This run uses the ASAP7 PDK with modified .lib files. The gates' delay, capacitance and power values were changed, so the results differ from those of the original ASAP7. The other PDK files (.lef, .gds, wire RC) are unchanged.

[config.mk]
export PLATFORM = asap7
export DESIGN_NAME = psk_encoder
export DESIGN_NICKNAME = d
export VERILOG_FILES = /design/src/rtl/psk_pkg.sv /design/src/rtl/psk_carrier_gen.sv /design/src/rtl/psk_encoder.sv
export SDC_FILE = /design/constraint.sdc
export NUM_CORES = 1
export LEC_CHECK = 0
export BUFFER_PORTS_ARGS = -buffer_cell BUFx2_ASAP7_75t_R
export CAP_MARGIN = 20
export CORE_MARGIN = 1
export CORE_UTILIZATION = 50
export CORNER = TC
export CTS_CLUSTER_DIAMETER = 5
export DETAILED_ROUTE_END_ITERATION = 16
export PLACE_DENSITY = 0.73
export SLEW_MARGIN = 40
export SYNTH_ARGS = -nofsm -noshare
export SYNTH_HDL_FRONTEND = slang
export SYNTH_HIERARCHICAL = 1
export SYNTH_MINIMUM_KEEP_SIZE = 0
export SYNTH_SLANG_ARGS = --single-unit
export TC_NLDM_LIB_FILES = /design/modified/asap7sc7p5t_AO_RVT_TT_nldm_211120.lib /design/modified/asap7sc7p5t_INVBUF_RVT_TT_nldm_220122.lib /design/modified/asap7sc7p5t_OA_RVT_TT_nldm_211120.lib /design/modified/asap7sc7p5t_SIMPLE_RVT_TT_nldm_211120.lib /design/modified/asap7sc7p5t_SEQ_RVT_TT_nldm_220123.lib
[constraint.sdc]
# times in ps, capacitances in fF
create_clock -name clk -period 350 [get_ports clk]
set_input_delay 70 -clock clk [delete_from_list [all_inputs] [get_ports clk]]
set_output_delay 70 -clock clk [all_outputs]
set_load 0.5 [all_outputs]
[src/rtl/psk_pkg.sv]
// Shared types and default constants for the PSK encoder slice.
// The optional preamble is enabled by defining PSK_ENCODER_PREAMBLE_EN.
package psk_pkg;

  typedef enum logic [1:0] {
    IDLE     = 2'd0,
    PREAMBLE = 2'd1,
    DATA     = 2'd2
  } psk_state_e;

  localparam int BIT_CYCLES_DEF    = 4096;
  localparam int CARRIER_HALF_DEF  = 256;
  localparam int PREAMBLE_BITS_DEF = 8;

endpackage

[src/rtl/psk_carrier_gen.sv]
// Square-wave carrier: toggles every CARRIER_HALF enabled cycles, restarts low on clr.
module psk_carrier_gen #(
  parameter int CARRIER_HALF = 256
) (
  input  logic clk,
  input  logic rst,
  input  logic clr,
  input  logic en,
  output logic carrier
);

  localparam int CW = $clog2(CARRIER_HALF + 1);
  localparam logic [CW-1:0] HALF_LAST = CW'(CARRIER_HALF - 1);

  logic [CW-1:0] half_cnt;

  always_ff @(posedge clk) begin
    if (rst || clr) begin
      half_cnt <= '0;
      carrier  <= 1'b0;
    end else if (en) begin
      if (half_cnt == HALF_LAST) begin
        half_cnt <= '0;
        carrier  <= ~carrier;
      end else begin
        half_cnt <= half_cnt + 1'b1;
      end
    end
  end

endmodule

[src/rtl/psk_encoder.sv]
// Differential PSK encoder: serialises bytes LSB first onto a square carrier.
// Define PSK_ENCODER_PREAMBLE_EN to prefix each frame with alternating preamble bits.
module psk_encoder
  import psk_pkg::*;
#(
  parameter int BIT_CYCLES    = BIT_CYCLES_DEF,
  parameter int CARRIER_HALF  = CARRIER_HALF_DEF,
  parameter int PREAMBLE_BITS = PREAMBLE_BITS_DEF
) (
  input  logic       clk,
  input  logic       rst,
  input  logic [7:0] tx_data,
  input  logic       tx_valid,
  output logic       tx_ready,
  output logic       psk_signal,
  output logic       busy,
  output logic       bit_strobe
);

  if (BIT_CYCLES < 4 || CARRIER_HALF < 1 || (BIT_CYCLES % (2 * CARRIER_HALF)) != 0) begin : g_bad_timing
    $error("psk_encoder: BIT_CYCLES must be >= 4 and a multiple of 2*CARRIER_HALF");
  end
  if (PREAMBLE_BITS < 1 || PREAMBLE_BITS > 255) begin : g_bad_preamble
    $error("psk_encoder: PREAMBLE_BITS must be in 1..255");
  end

  localparam int BW = $clog2(BIT_CYCLES);
  localparam logic [BW-1:0] BIT_LAST = BW'(BIT_CYCLES - 1);

  // Handshake: a byte is accepted on any cycle where tx_valid && tx_ready; tx_valid
  // may drop or tx_data change freely before that with no effect.
  psk_state_e state;
  logic [BW-1:0] bit_cnt;
  logic [2:0]    bit_idx;
  logic [7:0]    shreg;
  logic          phase;
  logic          carrier;
  logic          bit_last;
  logic          accept;
  logic          frame_start;

`ifdef PSK_ENCODER_PREAMBLE_EN
  localparam int PW = $clog2(PREAMBLE_BITS + 1);
  localparam logic [PW-1:0] PRE_LAST = PW'(PREAMBLE_BITS - 1);
  logic [PW-1:0] pre_cnt;
`endif

  assign bit_last    = (bit_cnt == BIT_LAST);
  assign busy        = (state != IDLE);
  assign tx_ready    = !rst && ((state == IDLE) ||
                                ((state == DATA) && bit_last && (bit_idx == 3'd7)));
  assign accept      = tx_valid && tx_ready;
  assign frame_start = accept && (state == IDLE);
  assign bit_strobe  = busy && (bit_cnt == '0);
  assign psk_signal  = busy && (carrier ^ phase);

  psk_carrier_gen #(
    .CARRIER_HALF(CARRIER_HALF)
  ) u_carrier (
    .clk    (clk),
    .rst    (rst),
    .clr    (frame_start),
    .en     (busy),
    .carrier(carrier)
  );

  // phase is pre-loaded with the value of the bit about to start, so the
  // inversion is visible on that bit's first cycle.
  always_ff @(posedge clk) begin
    if (rst) begin
      state   <= IDLE;
      bit_cnt <= '0;
      bit_idx <= '0;
      shreg   <= '0;
      phase   <= 1'b0;
`ifdef PSK_ENCODER_PREAMBLE_EN
      pre_cnt <= '0;
`endif
    end else begin
      case (state)
        IDLE: begin
          if (accept) begin
            shreg   <= tx_data;
            bit_cnt <= '0;
            bit_idx <= '0;
`ifdef PSK_ENCODER_PREAMBLE_EN
            state   <= PREAMBLE;
            pre_cnt <= '0;
            phase   <= 1'b1;
`else
            state   <= DATA;
            phase   <= tx_data[0];
`endif
          end
        end
`ifdef PSK_ENCODER_PREAMBLE_EN
        PREAMBLE: begin
          if (bit_last) begin
            bit_cnt <= '0;
            if (pre_cnt == PRE_LAST) begin
              state <= DATA;
              phase <= phase ^ shreg[0];
            end else begin
              pre_cnt <= pre_cnt + 1'b1;
              // next preamble bit is 1 exactly when the current index is odd
              phase   <= phase ^ pre_cnt[0];
            end
          end else begin
            bit_cnt <= bit_cnt + 1'b1;
          end
        end
`endif
        DATA: begin
          if (bit_last) begin
            bit_cnt <= '0;
            if (bit_idx == 3'd7) begin
              if (accept) begin
                shreg   <= tx_data;
                bit_idx <= '0;
                phase   <= phase ^ tx_data[0];
              end else begin
                state <= IDLE;
                shreg <= '0;
                phase <= 1'b0;
              end
            end else begin
              bit_idx <= bit_idx + 1'b1;
              shreg   <= shreg >> 1;
              phase   <= phase ^ shreg[1];
            end
          end else begin
            bit_cnt <= bit_cnt + 1'b1;
          end
        end
        default: state <= IDLE;
      endcase
    end
  end

endmodule

[asap7_excerpts/config.mk]
# From asap7/config.mk (excerpt)
# The design's config.mk overrides what is set with ?=.
export DONT_USE_CELLS          = *x1p*_ASAP7* *xp*_ASAP7*
export DONT_USE_CELLS          += SDF* ICG*
export IO_PLACER_H             ?= M4
export IO_PLACER_V             ?= M5
export PLACE_DENSITY ?= 0.60
export MIN_ROUTING_LAYER       ?= M2
export MIN_CLK_ROUTING_LAYER   ?= M4
export MAX_ROUTING_LAYER       ?= M7
[asap7_excerpts/tech.lef]
# From asap7/lef/asap7_tech_1x_201209.lef (excerpt)
LAYER M1
  TYPE ROUTING ;
  DIRECTION VERTICAL ;
  PITCH 0.036 ;
  WIDTH 0.018 ;
END M1
LAYER M2
  TYPE ROUTING ;
  DIRECTION HORIZONTAL ;
  WIDTH 0.018 ;
  PITCH 0.045 0.036 ;
END M2
LAYER M3
  TYPE ROUTING ;
  DIRECTION VERTICAL ;
  PITCH 0.036 ;
  WIDTH 0.018 ;
END M3
LAYER M4
  TYPE ROUTING ;
  DIRECTION HORIZONTAL ;
  PITCH 0.048 ;
  WIDTH 0.024 ;
END M4
LAYER M5
  TYPE ROUTING ;
  DIRECTION VERTICAL ;
  PITCH 0.048 ;
  WIDTH 0.024 ;
END M5
LAYER M6
  TYPE ROUTING ;
  DIRECTION HORIZONTAL ;
  PITCH 0.064 ;
  WIDTH 0.032 ;
END M6
LAYER M7
  TYPE ROUTING ;
  DIRECTION VERTICAL ;
  PITCH 0.064 ;
  WIDTH 0.032 ;
  TYPE ROUTING ;
  DIRECTION VERTICAL ;
END M7
# From asap7/lef/asap7sc7p5t_28_R_1x_220121a.lef (excerpt)
SITE asap7sc7p5t
  CLASS CORE ;
  SIZE 0.054 BY 0.270 ;
END asap7sc7p5t
[asap7_excerpts/setRC.tcl]
# From asap7/setRC.tcl (excerpt)
# Resistance in kohm and capacitance in fF, per um of wire. Final timing uses extracted values instead.
set_layer_rc -layer M2 -resistance 4.62311E-02 -capacitance 1.84542E-01
set_layer_rc -layer M3 -resistance 3.63251E-02 -capacitance 1.53955E-01
set_layer_rc -layer M4 -resistance 2.03083E-02 -capacitance 1.89434E-01
set_layer_rc -layer M5 -resistance 1.93005E-02 -capacitance 1.71593E-01
set_layer_rc -layer M6 -resistance 1.18619E-02 -capacitance 1.76146E-01
set_layer_rc -layer M7 -resistance 1.25311E-02 -capacitance 1.47030E-01
set_wire_rc -signal -resistance 3.23151E-02 -capacitance 1.73323E-01
set_wire_rc -clock -resistance 5.13971E-02 -capacitance 1.44549E-01
[asap7_excerpts/modified/cells.lib]
/* modified .lib: these are not the original PDK's values */
/* Excerpt of the modified library that the flow read. Cells: for some kinds of gate, the type with
   the most instances after synthesis of the first run. Some cells of the worst setup path after
   layout of the first run are included. Some of that path's arcs have their delay table, with only
   the index points near the path's slews and loads. The other tables are samples, cut to their
   first index points. Units and nominal conditions, the same in each file, are given once. Other
   cells, attributes and tables are omitted. */
/* /design/modified/asap7sc7p5t_AO_RVT_TT_nldm_211120.lib (modified) */
library (asap7sc7p5t_AO_RVT_TT_nldm_211120) {
  delay_model : table_lookup;
  capacitive_load_unit (1,ff);
  leakage_power_unit : "1pW";
  time_unit : "1ps";
  voltage_unit : "1V";
  nom_voltage : 0.7;
  lu_table_template (delay_template_7x7_x1) {
    variable_1 : input_net_transition;
    variable_2 : total_output_net_capacitance;
  }
  power_lut_template (power_template_7x7_x1) {
    variable_1 : input_transition_time;
    variable_2 : total_output_net_capacitance;
  }
  cell (AO21x1_ASAP7_75t_R) {
    area : 0.08748;
    pin (Y) {
      direction : output;
      function : "(A1 * A2) + (B)";
      timing () {
        related_pin : "A1";
        timing_sense : positive_unate;
        timing_type : combinational;
        cell_rise (delay_template_7x7_x1) {
          index_1 ("20, 40, 80");
          index_2 ("0.72, 1.44");
          values ( \
            "21.6008, 25.17", \
            "25.0643, 28.6946", \
            "29.8837, 33.6228" \
          );
        }
      }
    }
    pin (A1) {
      direction : input;
      capacitance : 0.811796;
    }
    pin (A2) {
      direction : input;
      capacitance : 0.832229;
    }
    pin (B) {
      direction : input;
      capacitance : 0.833276;
    }
  }
  cell (AOI221x1_ASAP7_75t_R) {
    area : 0.20412;
    leakage_power () {
      value : 163.504;
    }
    pin (Y) {
      direction : output;
      function : "(!A1 * !B1 * !C) + (!A1 * !B2 * !C) + (!A2 * !B1 * !C) + (!A2 * !B2 * !C)";
      internal_power () {
        related_pin : "C";
        when : "(!A1 * !A2 * !B1 * !B2)";
        rise_power (power_template_7x7_x1) {
          index_1 ("5, 10, 20");
          index_2 ("0.72, 1.44, 2.88");
          values ( \
            "0.233657, 0.237147, 0.238188", \
            "0.228598, 0.230331, 0.23156", \
            "0.224656, 0.227352, 0.230857" \
          );
        }
      }
    }
    pin (A1) {
      direction : input;
      capacitance : 1.28812;
    }
    pin (A2) {
      direction : input;
      capacitance : 1.21977;
    }
    pin (B1) {
      direction : input;
      capacitance : 1.28766;
    }
    pin (B2) {
      direction : input;
      capacitance : 1.22801;
    }
    pin (C) {
      direction : input;
      capacitance : 1.26911;
    }
  }
}
/* /design/modified/asap7sc7p5t_INVBUF_RVT_TT_nldm_220122.lib (modified) */
library (asap7sc7p5t_INVBUF_RVT_TT_nldm_211120) {
  lu_table_template (delay_template_7x7_x1) {
    variable_1 : input_net_transition;
    variable_2 : total_output_net_capacitance;
  }
  cell (BUFx2_ASAP7_75t_R) {
    area : 0.0729;
    leakage_power () {
      value : 166.44;
    }
    pin (Y) {
      direction : output;
      function : "A";
    }
    pin (A) {
      direction : input;
      capacitance : 0.507565;
    }
  }
  cell (BUFx3_ASAP7_75t_R) {
    area : 0.08748;
    pin (Y) {
      direction : output;
      function : "A";
      timing () {
        related_pin : "A";
        timing_sense : positive_unate;
        timing_type : combinational;
        cell_rise (delay_template_7x7_x1) {
          index_1 ("10, 20, 40");
          index_2 ("1.44, 2.88");
          values ( \
            "26.6885, 30.4248", \
            "31.8229, 35.5221", \
            "39.9783, 43.7876" \
          );
        }
      }
    }
    pin (A) {
      direction : input;
      capacitance : 0.59811;
    }
  }
  cell (INVx1_ASAP7_75t_R) {
    area : 0.04374;
    leakage_power () {
      value : 65.4833;
    }
    pin (Y) {
      direction : output;
      function : "!A";
      timing () {
        related_pin : "A";
        timing_sense : negative_unate;
        timing_type : combinational;
        cell_rise (delay_template_7x7_x1) {
          index_1 ("5, 10");
          index_2 ("0.72, 1.44, 2.88");
          values ( \
            "6.00922, 8.56189, 13.5507", \
            "7.56844, 10.1058, 15.0622" \
          );
        }
      }
    }
    pin (A) {
      direction : input;
      capacitance : 0.663323;
    }
  }
}
/* /design/modified/asap7sc7p5t_OA_RVT_TT_nldm_211120.lib (modified) */
library (asap7sc7p5t_OA_RVT_TT_nldm_211120) {
  lu_table_template (delay_template_7x7_x1) {
    variable_1 : input_net_transition;
    variable_2 : total_output_net_capacitance;
  }
  cell (OA21x2_ASAP7_75t_R) {
    area : 0.10206;
    leakage_power () {
      value : 213.386;
    }
    pin (Y) {
      direction : output;
      function : "(A1 * B) + (A2 * B)";
      timing () {
        related_pin : "A1";
        timing_sense : positive_unate;
        timing_type : combinational;
        cell_rise (delay_template_7x7_x1) {
          index_1 ("5, 10, 20");
          index_2 ("1.44, 2.88");
          values ( \
            "17.8797, 21.0058", \
            "19.1689, 22.2929", \
            "21.9749, 25.0515" \
          );
        }
      }
    }
    pin (A1) {
      direction : input;
      capacitance : 0.732183;
    }
    pin (A2) {
      direction : input;
      capacitance : 0.772056;
    }
    pin (B) {
      direction : input;
      capacitance : 0.755903;
    }
  }
}
/* /design/modified/asap7sc7p5t_SIMPLE_RVT_TT_nldm_211120.lib (modified) */
library (asap7sc7p5t_SIMPLE_RVT_TT_nldm_211120) {
  lu_table_template (delay_template_7x7_x1) {
    variable_1 : input_net_transition;
    variable_2 : total_output_net_capacitance;
  }
  power_lut_template (power_template_7x7_x1) {
    variable_1 : input_transition_time;
    variable_2 : total_output_net_capacitance;
  }
  cell (AND2x2_ASAP7_75t_R) {
    area : 0.08748;
    pin (Y) {
      direction : output;
      function : "(A * B)";
      timing () {
        related_pin : "B";
        timing_sense : positive_unate;
        timing_type : combinational;
        cell_rise (delay_template_7x7_x1) {
          index_1 ("10, 20");
          index_2 ("1.44, 2.88, 5.76");
          values ( \
            "25.2504, 29.5769, 37.1015", \
            "28.9081, 33.2027, 40.7496" \
          );
        }
      }
    }
    pin (A) {
      direction : input;
      capacitance : 0.507492;
    }
    pin (B) {
      direction : input;
      capacitance : 0.552638;
    }
  }
  cell (AND3x1_ASAP7_75t_R) {
    area : 0.08748;
    leakage_power () {
      value : 148.117;
    }
    pin (Y) {
      direction : output;
      function : "(A * B * C)";
      internal_power () {
        related_pin : "C";
        rise_power (power_template_7x7_x1) {
          index_1 ("5, 10, 20");
          index_2 ("0.72, 1.44");
          values ( \
            "0.110572, 0.115396", \
            "0.106936, 0.111538", \
            "0.101576, 0.105751" \
          );
        }
      }
    }
    pin (A) {
      direction : input;
      capacitance : 0.619243;
    }
    pin (B) {
      direction : input;
      capacitance : 0.580666;
    }
    pin (C) {
      direction : input;
      capacitance : 0.579904;
    }
  }
  cell (NAND2x1_ASAP7_75t_R) {
    area : 0.08748;
    leakage_power () {
      value : 176.997;
    }
    pin (Y) {
      direction : output;
      function : "(!A) + (!B)";
      timing () {
        related_pin : "A";
        timing_sense : negative_unate;
        timing_type : combinational;
        cell_rise (delay_template_7x7_x1) {
          index_1 ("5, 10");
          index_2 ("0.72, 1.44, 2.88");
          values ( \
            "10.1696, 13.0745, 18.7403", \
            "11.8506, 14.8509, 20.4979" \
          );
        }
      }
    }
    pin (A) {
      direction : input;
      capacitance : 1.02979;
    }
    pin (B) {
      direction : input;
      capacitance : 1.02994;
    }
  }
  cell (NOR2x1_ASAP7_75t_R) {
    area : 0.08748;
    leakage_power () {
      value : 88.6278;
    }
    pin (Y) {
      direction : output;
      function : "(!A * !B)";
    }
    pin (A) {
      direction : input;
      capacitance : 1.01137;
    }
    pin (B) {
      direction : input;
      capacitance : 1.02735;
    }
  }
  cell (NOR3x1_ASAP7_75t_R) {
    area : 0.16038;
    pin (Y) {
      direction : output;
      function : "(!A * !B * !C)";
      timing () {
        related_pin : "C";
        timing_sense : negative_unate;
        timing_type : combinational;
        cell_rise (delay_template_7x7_x1) {
          index_1 ("20, 40, 80");
          index_2 ("0.72, 1.44, 2.88, 5.76");
          values ( \
            "17.2182, 20.5009, 26.7753, 39.1992", \
            "20.5389, 24.2522, 31.1195, 43.8202", \
            "24.6269, 29.1087, 37.128, 51.356" \
          );
        }
      }
    }
    pin (A) {
      direction : input;
      capacitance : 1.329;
    }
    pin (B) {
      direction : input;
      capacitance : 1.29099;
    }
    pin (C) {
      direction : input;
      capacitance : 1.24755;
    }
  }
  cell (OR3x1_ASAP7_75t_R) {
    area : 0.08748;
    leakage_power () {
      value : 162.998;
    }
    pin (Y) {
      direction : output;
      function : "(A) + (B) + (C)";
    }
    pin (A) {
      direction : input;
      capacitance : 0.828113;
    }
    pin (B) {
      direction : input;
      capacitance : 0.774287;
    }
    pin (C) {
      direction : input;
      capacitance : 0.774687;
    }
  }
  cell (OR4x2_ASAP7_75t_R) {
    area : 0.11664;
    pin (Y) {
      direction : output;
      function : "(A) + (B) + (C) + (D)";
      timing () {
        related_pin : "C";
        timing_sense : positive_unate;
        timing_type : combinational;
        cell_fall (delay_template_7x7_x1) {
          index_1 ("20, 40");
          index_2 ("1.44, 2.88, 5.76");
          values ( \
            "72.7273, 79.8725, 91.1527", \
            "78.5746, 85.7265, 96.9798" \
          );
        }
      }
    }
    pin (A) {
      direction : input;
      capacitance : 0.831953;
    }
    pin (B) {
      direction : input;
      capacitance : 0.772208;
    }
    pin (C) {
      direction : input;
      capacitance : 0.767654;
    }
    pin (D) {
      direction : input;
      capacitance : 0.792033;
    }
  }
  cell (XNOR2x2_ASAP7_75t_R) {
    area : 0.16038;
    leakage_power () {
      value : 255.46;
    }
    pin (Y) {
      direction : output;
      function : "(A * B) + (!A * !B)";
      timing () {
        related_pin : "A";
        timing_sense : positive_unate;
        timing_type : combinational;
        when : "B";
        cell_rise (delay_template_7x7_x1) {
          index_1 ("5, 10, 20");
          index_2 ("1.44, 2.88");
          values ( \
            "25.6957, 30.0322", \
            "27.0505, 31.3865", \
            "29.6885, 34.0101" \
          );
        }
      }
    }
    pin (A) {
      direction : input;
      capacitance : 1.25472;
    }
    pin (B) {
      direction : input;
      capacitance : 1.21305;
    }
  }
}
/* /design/modified/asap7sc7p5t_SEQ_RVT_TT_nldm_220123.lib (modified) */
library (asap7sc7p5t_SEQ_RVT_TT_nldm_220123) {
  lu_table_template (delay_template_7x7) {
    variable_1 : input_net_transition;
    variable_2 : total_output_net_capacitance;
  }
  power_lut_template (passive_power_template_7x1) {
    variable_1 : input_transition_time;
  }
  cell (DFFHQNx1_ASAP7_75t_R) {
    area : 0.2916;
    leakage_power () {
      value : 399.742;
    }
    pin (QN) {
      direction : output;
      function : "IQN";
      timing () {
        related_pin : "CLK";
        timing_sense : non_unate;
        timing_type : rising_edge;
        cell_fall (delay_template_7x7) {
          index_1 ("20, 40, 80");
          index_2 ("1.44, 2.88, 5.76");
          values ( \
            "60.0906, 69.0706, 82.4948", \
            "66.1704, 75.1487, 88.5751", \
            "74.5258, 83.5091, 96.9437" \
          );
        }
      }
    }
    pin (CLK) {
      direction : input;
      capacitance : 0.631399;
      internal_power () {
        when : "(!D * !QN)";
        fall_power (passive_power_template_7x1) {
          index_1 ("5, 10");
          values ( \
            "0.77468, 0.770047" \
          );
        }
      }
    }
    pin (D) {
      direction : input;
      capacitance : 0.743233;
    }
    ff (IQN,IQNN) {
      clocked_on : "CLK";
      next_state : "!D";
    }
  }
}
Results with the modified .lib:
# After elaboration in Yosys (flattened, before gate mapping)
# Cells that the tools add are included.
totals:
  register_bits: 36
  inputBits: 11
  output_inout_bits: 4
  wordCells: 64
op_classes:
  add_sub_neg: 3
  eq_ne: 8
  muxes: 23
  bitwise_logic: 4
  n_reduce_logical: 19
ops:
  columns: ["op", "count"]
  rows:
  - ["8-bit 2-to-1 mux", 4]
  - ["12-bit 2-to-1 mux", 2]
  - ["12-bit one-hot mux with 2 select lines", 1]
  - ["8-bit one-hot mux with 2 select lines", 1]
  - ["12-bit by 1-bit adder with 12-bit output, second input constant", 1]
  - ["12-bit == test, second input constant", 1]
  - ["12-bit logical NOT", 1]
  - ["9-bit by 1-bit adder with 9-bit output, second input constant", 1]
  - ["9-bit by 8-bit == test with 1-bit output, second input constant", 1]
  - ["3-bit 2-to-1 mux", 3]
  - ["9-bit 2-to-1 mux", 1]
  - ["2-bit 2-to-1 mux", 4]
  - ["1-bit logical AND", 7]
  - ["2-bit != test, second input constant", 3]
  - ["3-bit one-hot mux with 2 select lines", 1]
  - ["2-bit AND reduction", 3]
  - ["1-bit 2-to-1 mux", 4]
  - ["2-bit one-hot mux with 2 select lines", 1]
  - ["4-bit AND reduction", 1]
  - ["2-bit nonzero test", 2]
  - ["3-bit by 1-bit adder with 3-bit output, second input constant", 1]
  - ["3-bit == test, second input constant", 1]
  - ["3-bit AND reduction", 1]
  - ["1-bit bitwise XOR", 3]
  - ["other kinds (7)", 8]

# Depth between registers and ports, before layout
# Gate-level depths: netlist of the first run.
depth:
  ltp_word: 10
  depth_mapped: 8
  ltp_nobuf: 5

# Hierarchy
# Netlist of the first run, hierarchy kept.
by_module_without_submodules:
  columns: ["module", "instances", "cells_each", "area_per_inst_um2", "seq_area_each_um2"]
  rows:
  - ["psk_encoder", 1, 147, 19.683, 6.998]
  - ["psk_carrier_gen", 1, 49, 6.648, 2.916]

# Worst setup path after synthesis of the first run
# OpenSTA, ideal clock, no wires.
synth_path:
  path_kind: "register to register"
  start: "register bit_cnt[0]"
  end: "register bit_cnt[11]"
  setup_time_ps: 17.3
  arrival_time_ps: 372.5
  t_required_ps: 332.7
  path_slack_ps: -39.9
  stages_incl_launch_ff: 7
  n_path_buf: 1
  period_less_slack_ps: 389.9
  cell_sequence: "DFFHQNx1 > BUFx6f > OR4x2 > OR3x1 > OR3x1 > OR2x2 > AOI211x1"
synth_via:
  elab_chain_cells: 8
  elab_cells_between_ends: 11
  classes_between: "add/sub: 1; eq/ne: 2; mux: 2; reduce/logical: 6"
synth_lines:
  columns: ["element", "line", "rtl"]
  rows:
  - ["start, declared", "psk_encoder.sv:33", "logic [BW-1:0] bit_cnt;"]
  - ["start signal, assigned", "psk_encoder.sv:132", "bit_cnt <= bit_cnt + 1'b1;"]
  - ["branches (longest 8 deep; another with 12-bit by 1-bit adder with 12-bit output)", null, null]
# Parallel ways; which one is timed is not known.
# A chain may end at the register's enable or synchronous reset.

# Worst setup path in the final report of the first run
layout_path:
  start: "register bit_cnt[1]"
  end: "output port tx_ready"
layout_via:
  elab_chain_cells: 5
layout_lines:
  columns: ["element", "line", "rtl"]
  rows:
  - ["12-bit == test", "psk_encoder.sv:48", "assign bit_last = (bit_cnt == BIT_LAST);"]
  - ["1-bit logical AND (2 in a row)", "psk_encoder.sv:51", "((state == DATA) && bit_last && (bit_idx == 3'd7)));"]
  - ["1-bit logical OR", "psk_encoder.sv:50", "assign tx_ready = !rst && ((state == IDLE) ||"]
  - ["1-bit logical AND", "psk_encoder.sv:50", null]
  - ["end, declared", "psk_encoder.sv:14", "output logic tx_ready,"]
# No other way between the ends.

# The excerpt's cells in the synthesized netlist of the first run
synth_cells_by_type:
  columns: ["cell", "count", "total_area_um2"]
  rows:
  - ["DFFHQNx1", 34, 9.914]
  - ["INVx1", 17, 0.744]
  - ["AND3x1", 14, 1.225]
  - ["NAND2x1", 12, 1.050]
  - ["OR3x1", 12, 1.050]
  - ["OA21x2", 11, 1.123]
  - ["BUFx2", 11, 0.802]
  - ["NOR2x1", 7, 0.612]
  - ["AOI221x1", 6, 1.225]
  - ["AND2x2", 6, 0.525]
  - ["AO21x1", 6, 0.525]
  - ["XNOR2x2", 5, 0.802]
  - ["NOR3x1", 3, 0.481]
  - ["OR4x2", 1, 0.117]
  - ["BUFx3", 1, 0.087]
  - ["types not in the excerpt (20)", 50, 6.051]
  - ["total", 196, 26.331]

# Cell delays on the worst setup path of the routed design of the first run
# Loads are pin plus wire capacitance. Wire resistance can move a delay away from a plain table lookup.
layout_launch:
  path_kind: "register to output"
  launch_clk_at_ps: 90.0
layout_arcs:
  columns: ["cell", "arc", "edges", "wire_delay_in_ps", "input_transition_ps", "output_load_fF", "arc_delay_ps", "out_arrival_ps"]
  rows:
  - ["DFFHQNx1", "CLK to QN", "rise to fall", 0.0, 64.1, 1.65, 72.5, 162.4]
  - ["OR4x2", "C to Y", "fall to fall", 0.1, 28.9, 2.20, 79.0, 241.6]
  - ["NOR3x1", "C to Y", "fall to rise", 0.2, 30.4, 2.11, 25.4, 267.2]
  - ["AO21x1", "A1 to Y", "rise to rise", 0.4, 36.0, 1.42, 27.8, 295.4]
  - ["AND2x2", "B to Y", "rise to rise", 0.1, 19.2, 0.67, 26.3, 321.8]
  - ["BUFx3", "A to Y", "rise to rise", 0.0, 10.9, 0.68, 25.2, 347.1]
layout_capture:
  arrival_time_ps: 347.1
  t_required_ps: 280.0
  path_slack_ps: -67.1

Results with the modified .lib:
==> flow_summary.toml, run 1 <==
[run_status]
outcome = "finished, violations left"
failed_checks = "setup timing"

[routing]
vias = 1998
wl_um = 501
dr.pass1.iters = 2
drc = 0
vias_per_cell = 6.819
ant_nets = 0
wl_per_cell_um = 1.710
drt_iter0_markers = 47

[timing]
rsz0062_at_grt = "yes"
fmax_mhz = 2397
worst_pin_slew_ps = 115.7
hold_viol = 0
slew_viol_final = 0
max_slew_margin_pct = 63.86
worst_slack_ps = -67.12
holdWs_ps = 13.10
fin_skew_ps = 8.947
fin_tns_setup_ps = -280.1
setup_viol = 16
fin_crit_sh_pct = 119.2
finalCriticalPeriod_ps = 417.1

[critical_path]
arrival_ps = 347
start_kind = "flop"
reg2reg_to = "bit_cnt[11]"
rrSetupSlack_ps = -38
cp_cell_sequence = "OR4x2 > NOR3x1 > AO21x1 > AND2x2 > BUFx3"
crit_fanout = 2
timing.rr.start = "bit_cnt[6]"
ff2ff_path_depth = 6
critPathMaxStageDelay_ps = 79
path_class = "flop to output pin"
end_kind = "output pin"
cp.required_ps = 280
slowest_stage = "OR4x2"

[power]
clkPwrFrac_pct = 24.4
total_leakage_power_nw = 45.12
switching_share_pct = 26.78
p_per_area_nw_per_um2 = 8040
switchingPower_uw = 69.31
internal_power_uw = 189.5
p_seq_share_pct = 62.6
peakVddDrop_mv = 1.817
combPwrFrac_pct = 13.0

[global_routing]
grt_pass1_vias = 1993
grt_max_degree = 17
grt_pass1_wl_um = 845
gr-total-overflow = 0
track_usage_pct = 7.559

[job]
cap_violations = 0

[floorplan]
initial_core_util_pct = 52.23
num_rows = 26
die_w_um = 9.256
chipHeight_um = 9.256
ios = 15
coreArea_um2 = 50.42
die-area_um2 = 85.67

[hold_path]
worstHoldStart = "tx_data[2]"
hold_depth = 3
hold_class = "primary input to flop"
whs_endpoint = "shreg[2]"

[finish]
drive_above_1_share_pct = 41.91
syn2layout_area_growth_pct = 22.26
diodes = 0
final_cell_mix = "DFFHQNx1 (34), BUFx3 (33), BUFx2 (17)"
postLayoutCoreUtil_pct = 63.85
fin_nets = 251
finalInstanceArea_um2 = 32.19
final_common_cell = "DFFHQNx1"

[place]
gp_congestion = 0.5290
numPortBuffers = 14
dp_hpwl_um = 361.5
placed_cell_area_um2 = 30.11
pre_cts_ws_ps = 3.041

[clocking]
tritoncts = "done"
clk-insertion-delay-late_ps = 90
h-tree-depth = 2
ctsLongestPathBuffers = 2
cts_hold_buffers = 0
clock_sinks = 34
cts_buffers = 5
cts-root-buf = "BUFx2"
clk_pin_slew_worst_paths_ps = 64

[logic_synthesis]
synth-simple-area-share_pct = 27.02
syn-num-nets = 207
async_reset_ff_share_pct = 0
syn_inst = 196
synth_area_um2 = 26.33
postSynthAreaPerCell_um2 = 0.1343
synth_seq_area_share_pct = 37.65
synthFlopType = "DFFHQNx1"
synth-seq-cells = 34
synth-xor-area-share_pct = 4.873
synth_comb_area_leader = "simple AND/OR/NAND/NOR gates"
yosys_warnings = 33
synthAdderAreaFrac_pct = 0
synth.distinct_cells = 35
synth_top_area_cell = "DFFHQNx1"
synth_area_leaders = "DFFHQNx1 (38%), AND3x1 (4.7%), AOI221x1 (4.7%)"
yosysTopAreaCellShare_pct = 37.65
synth_compound_area_share_pct = 22.70
## stage by stage
step	total power, mW	cells
after floorplan	0.1941	196
after CTS	0.2585	293
after global routing	0.2644	293
after detailed placement	0.2002	275
after global placement	0.1997	275
final	0.2588	293
## Yosys cell counts (all sizes together) (4+ instances only)
cell and n:
AND2 6, AND3 15, AND4 7, AO21 6, AOI21 5, AOI221 6, BUF 15, DFFHQN 34
INV 17, NAND2 12, NOR2 7, OA21 11, OAI21 6, OR2 5, OR3 12, OR5 4
XNOR2 5
## final cells by class
cell class | count | area (um2)
inverter | 17 | 0.7727
tap | 52 | 1.516
fill | 262 | 18.23
clock inverter | 3 | 0.1750
multi-input combinational | 130 | 14.55
sequential | 34 | 9.914
clock buffer | 5 | 0.3645
timing repair buffer | 52 | 4.899
## power by group through the flow
stage | logic (mW) | clock network [mW] | registers (mW)
6_report | 0.0337 | 0.0631 | 0.162
5_1_grt | 0.0350 | 0.0671 | 0.162
4_1_cts | 0.0331 | 0.0634 | 0.162
3_5_place_dp | 0.0313 | 0 | 0.169
3_3_place_gp | 0.0309 | 0 | 0.169
2_1_floorplan | 0.0260 | 0 | 0.168
## state kept, by name (all words and copies together) (netlist names)
register	cells
bit_cnt	12
bit_idx	3
phase	1
shreg	7
state	1
u_carrier/carrier	1
u_carrier/half_cnt	9
## worst max-delay path: cells and delay by family (launching register included)
kind | cells | cell delay (ps)
DFF | 1 | 72
AOI/OAI and AO/OA | 1 | 28
buffers and inverters | 1 | 25
and+or+nand+nor | 3 | 131
## routing by layer
layer	share of wire, %	up-vias	track usage, %	wire length (um)
M1	-	787	-	-
M3	53	105	16.38	267
M2	36	1096	15.46	180
M6	0	0	0	0
M4	8.8	10	2.880	44
M5	1.6	0	1.726	8
M7	0	-	0	0
## how the worst max path moves through the flow
| stage | from | endpoint | slack, ps | depth (start not counted) |
|---|---|---|---|---|
| after floorplan | bit_cnt[0] | bit_cnt[11] | -36 | 6 |
| after global placement | bit_cnt[7] | bit_cnt[11] | 6 | 5 |
| after detailed placement | bit_cnt[7] | bit_cnt[11] | 3 | 5 |
| after CTS | bit_cnt[0] | tx_ready | -67 | 5 |
| after global routing | bit_cnt[1] | tx_ready | -81 | 5 |
| final | bit_cnt[1] | tx_ready | -67 | 5 |
## what timing repair did
| item | CTS | global route |
|---|---|---|
| setup buffers | 10 | 1 |
| endpoints found under the setup margin | 13 | 19 |
| gates cloned | 0 | 0 |
| resized for setup | 14 | 1 |
| pin swaps | 20 | 7 |
## cells by family after synthesis
group           Yosys count
compound gates           47
xor+xnor                  8
flops                    34
buf+inv                  32
simple gates             75
Note: power is estimated with default switching activity, not from simulation.
==> inputs of run 2 (changes only) <==
--- a/config.mk
+++ b/config.mk
@@ -5,14 +5,14 @@
 export SDC_FILE = /design/constraint.sdc
 export NUM_CORES = 1
 export LEC_CHECK = 0
-export BUFFER_PORTS_ARGS = -buffer_cell BUFx2_ASAP7_75t_R
 export CAP_MARGIN = 20
 export CORE_MARGIN = 1
 export CORE_UTILIZATION = 50
 export CORNER = TC
-export CTS_CLUSTER_DIAMETER = 5
+export CTS_CLUSTER_DIAMETER = 20
 export DETAILED_ROUTE_END_ITERATION = 16
-export PLACE_DENSITY = 0.73
+export DONT_BUFFER_PORTS = 1
+export PLACE_DENSITY = 0.7
 export SLEW_MARGIN = 40
 export SYNTH_ARGS = -nofsm -noshare
 export SYNTH_HDL_FRONTEND = slang
Results with the modified .lib:
==> run 2 against run 1 <==
Against the previous run: the run still ends with setup timing unresolved; worst setup slack improved by 25 ps; clock power decreased by 2%; sequential share of layout area increased by 0.18 points; critical path depth increased by 1; power decreased by 0.88%; via count decreased by 2.0%; routed wire length decreased by 1.2%; non-clock buffer count increased by 1; worst hold slack got worse by 5.7 ps; count of clock-buffer cells in the layout unchanged; sequential cell count unchanged; register-to-register slack got worse by 4 ps.
==> flow_summary.toml, run 2 (synthesis results as in run 1) <==
[clocking]
ctsLongestPathBuffers = 2
h-tree-depth = 2
clk-insertion-delay-late_ps = 89
cts_buffers = 5
tritoncts = "done"
cts-root-buf = "BUFx2"
clk_pin_slew_worst_paths_ps = 61
clock_sinks = 34

[global_routing]
grt_pass1_vias = 1878
track_usage_pct = 7.096
gr-total-overflow = 0
grt_max_degree = 18
grt_pass1_wl_um = 801

[finish]
largest_register_ffs = 12
top_regs = "bit_cnt x12, u_carrier/half_cnt x9, shreg x7"
drive_above_1_share_pct = 42.15
final_cell_mix = "DFFHQNx1 (34), BUFx3 (30), BUFx2 (22)"
top_register = "bit_cnt"
fillers = 240
final_common_cell = "DFFHQNx1"
diodes = 0
fin_nets = 252
finalInstanceArea_um2 = 32.00
fin_cells = 294
multi_input_comb_area_um2 = 14.55
syn2layout_area_growth_pct = 21.54
seqCellArea_um2 = 9.914

[timing]
holdWs_ps = 7.354
max_slew_margin_pct = 57.71
fmax_mhz = 2553
slew_viol_final = 0
rsz0062_at_grt = "yes"
fin_skew_ps = 8.231
setup_viol = 6
worst_slack_ps = -41.74
hold_viol = 0
fin_crit_sh_pct = 111.9
finalCriticalPeriod_ps = 391.7
worst_pin_slew_ps = 135.3

[routing]
drt_iter0_markers = 51
ant_nets = 0
dr.pass1.iters = 4
vias_per_cell = 6.660
drc = 0
vias = 1958
wl_per_cell_um = 1.684
wl_um = 495

[power]
peakVddDrop_mv = 2.047
p_per_area_nw_per_um2 = 8017
p_total_uw = 256.6
p_seq_share_pct = 63.1
total_leakage_power_nw = 44.31
switching_share_pct = 26.32
combPwrFrac_pct = 12.7
internal_power_uw = 189.0
clkPwrFrac_pct = 24.2
switchingPower_uw = 67.52

[critical_path]
arrival_ps = 461
ff2ff_path_depth = 6
cp.required_ps = 419
crit_fanout = 3
start_kind = "flop"
end_kind = "flop"
path_class = "flop to flop"

[hold_path]
hold_class = "primary input to flop"
hold_depth = 2

[place]
dp_hpwl_um = 348.1
numPortBuffers = 0
dp.cells = 257
gp_congestion = 0.5352
placed_cell_area_um2 = 28.80

[floorplan]
chipHeight_um = 9.256
die-area_um2 = 85.67
num_rows = 26
initial_core_util_pct = 52.23
ios = 15
coreArea_um2 = 50.42
die_w_um = 9.256

[run_status]
failed_checks = "setup timing"
outcome = "finished, violations left"

[job]
cap_violations = 0
[run 2: cell types whose count changed in the layout (fill, tap and decap cells not counted), sizes merged]
cell,change
BUF,+1
[run 2: stage by stage]
| stage | utilization, % | setup slack [ps] | setup TNS (ps) |
|---|---|---|---|
| 2_1_floorplan | - | -36.28 | -136.6 |
| 3_3_place_gp | 57.11 | 0.8510 | 0 |
| 3_5_place_dp | 57.11 | -3.037 | -3.037 |
| 4_1_cts | 62.38 | -41.10 | -169.0 |
| 5_1_grt | 63.48 | -50.88 | -236.6 |
| 6_report | 63.48 | -41.74 | -170.7 |
[run 2: worst paths after layout]
kind         startpoint     endpoint  slack [ps]
max reg2reg  bit_cnt[6]  bit_cnt[11]         -42
min                 rst   bit_cnt[2]           7
min reg2reg    shreg[6]     shreg[6]          67
max          bit_cnt[6]  bit_cnt[11]         -42
[run 2: what timing repair did]
action                     CTS  global route
hold buffers                14             3
hold endpoints to repair    15             2
setup buffers                9             4
resized for setup            6             2
setup endpoints to repair    9            14
pin swaps                   12             6
[run 2: final cells by class]
| cell class | instances | share of cell area, % |
|---|---|---|
| multi-input cells | 130 | 45.47 |
| clock inverters | 3 | 0.5467 |
| inverters | 17 | 2.415 |
| clock buffers | 5 | 1.139 |
| well taps | 52 | 4.738 |
| repair buffers | 53 | 14.72 |
| flip-flops and latches | 34 | 30.98 |
[run 2: critical path, stage by stage, from the launching register on]
cell and delay [ps]:
DFFHQNx1 75, OR4x1 75, BUFx3 46, OR3x1 50, OR3x1 58, OR2x2 48
AOI211x1 19
[run 2: metal layers]
layer | wire, um | share of wire (%) | track usage [%]
M3 | 264 | 53 | 16.01
M7 | 0 | 0 | 0
M5 | 12 | 2.4 | 1.824
M2 | 176 | 36 | 13.62
M6 | 0 | 0 | 0
M4 | 41 | 8.3 | 2.691
[run 2: power by group through the flow]
stage | combinational, mW | clock [mW] | sequential [mW]
final | 0.0326 | 0.0620 | 0.162
after global routing | 0.0336 | 0.0664 | 0.162
after CTS | 0.0312 | 0.0629 | 0.162
after detailed placement | 0.0262 | 0 | 0.169
after global placement | 0.0258 | 0 | 0.169
after floorplan | 0.0260 | 0 | 0.168
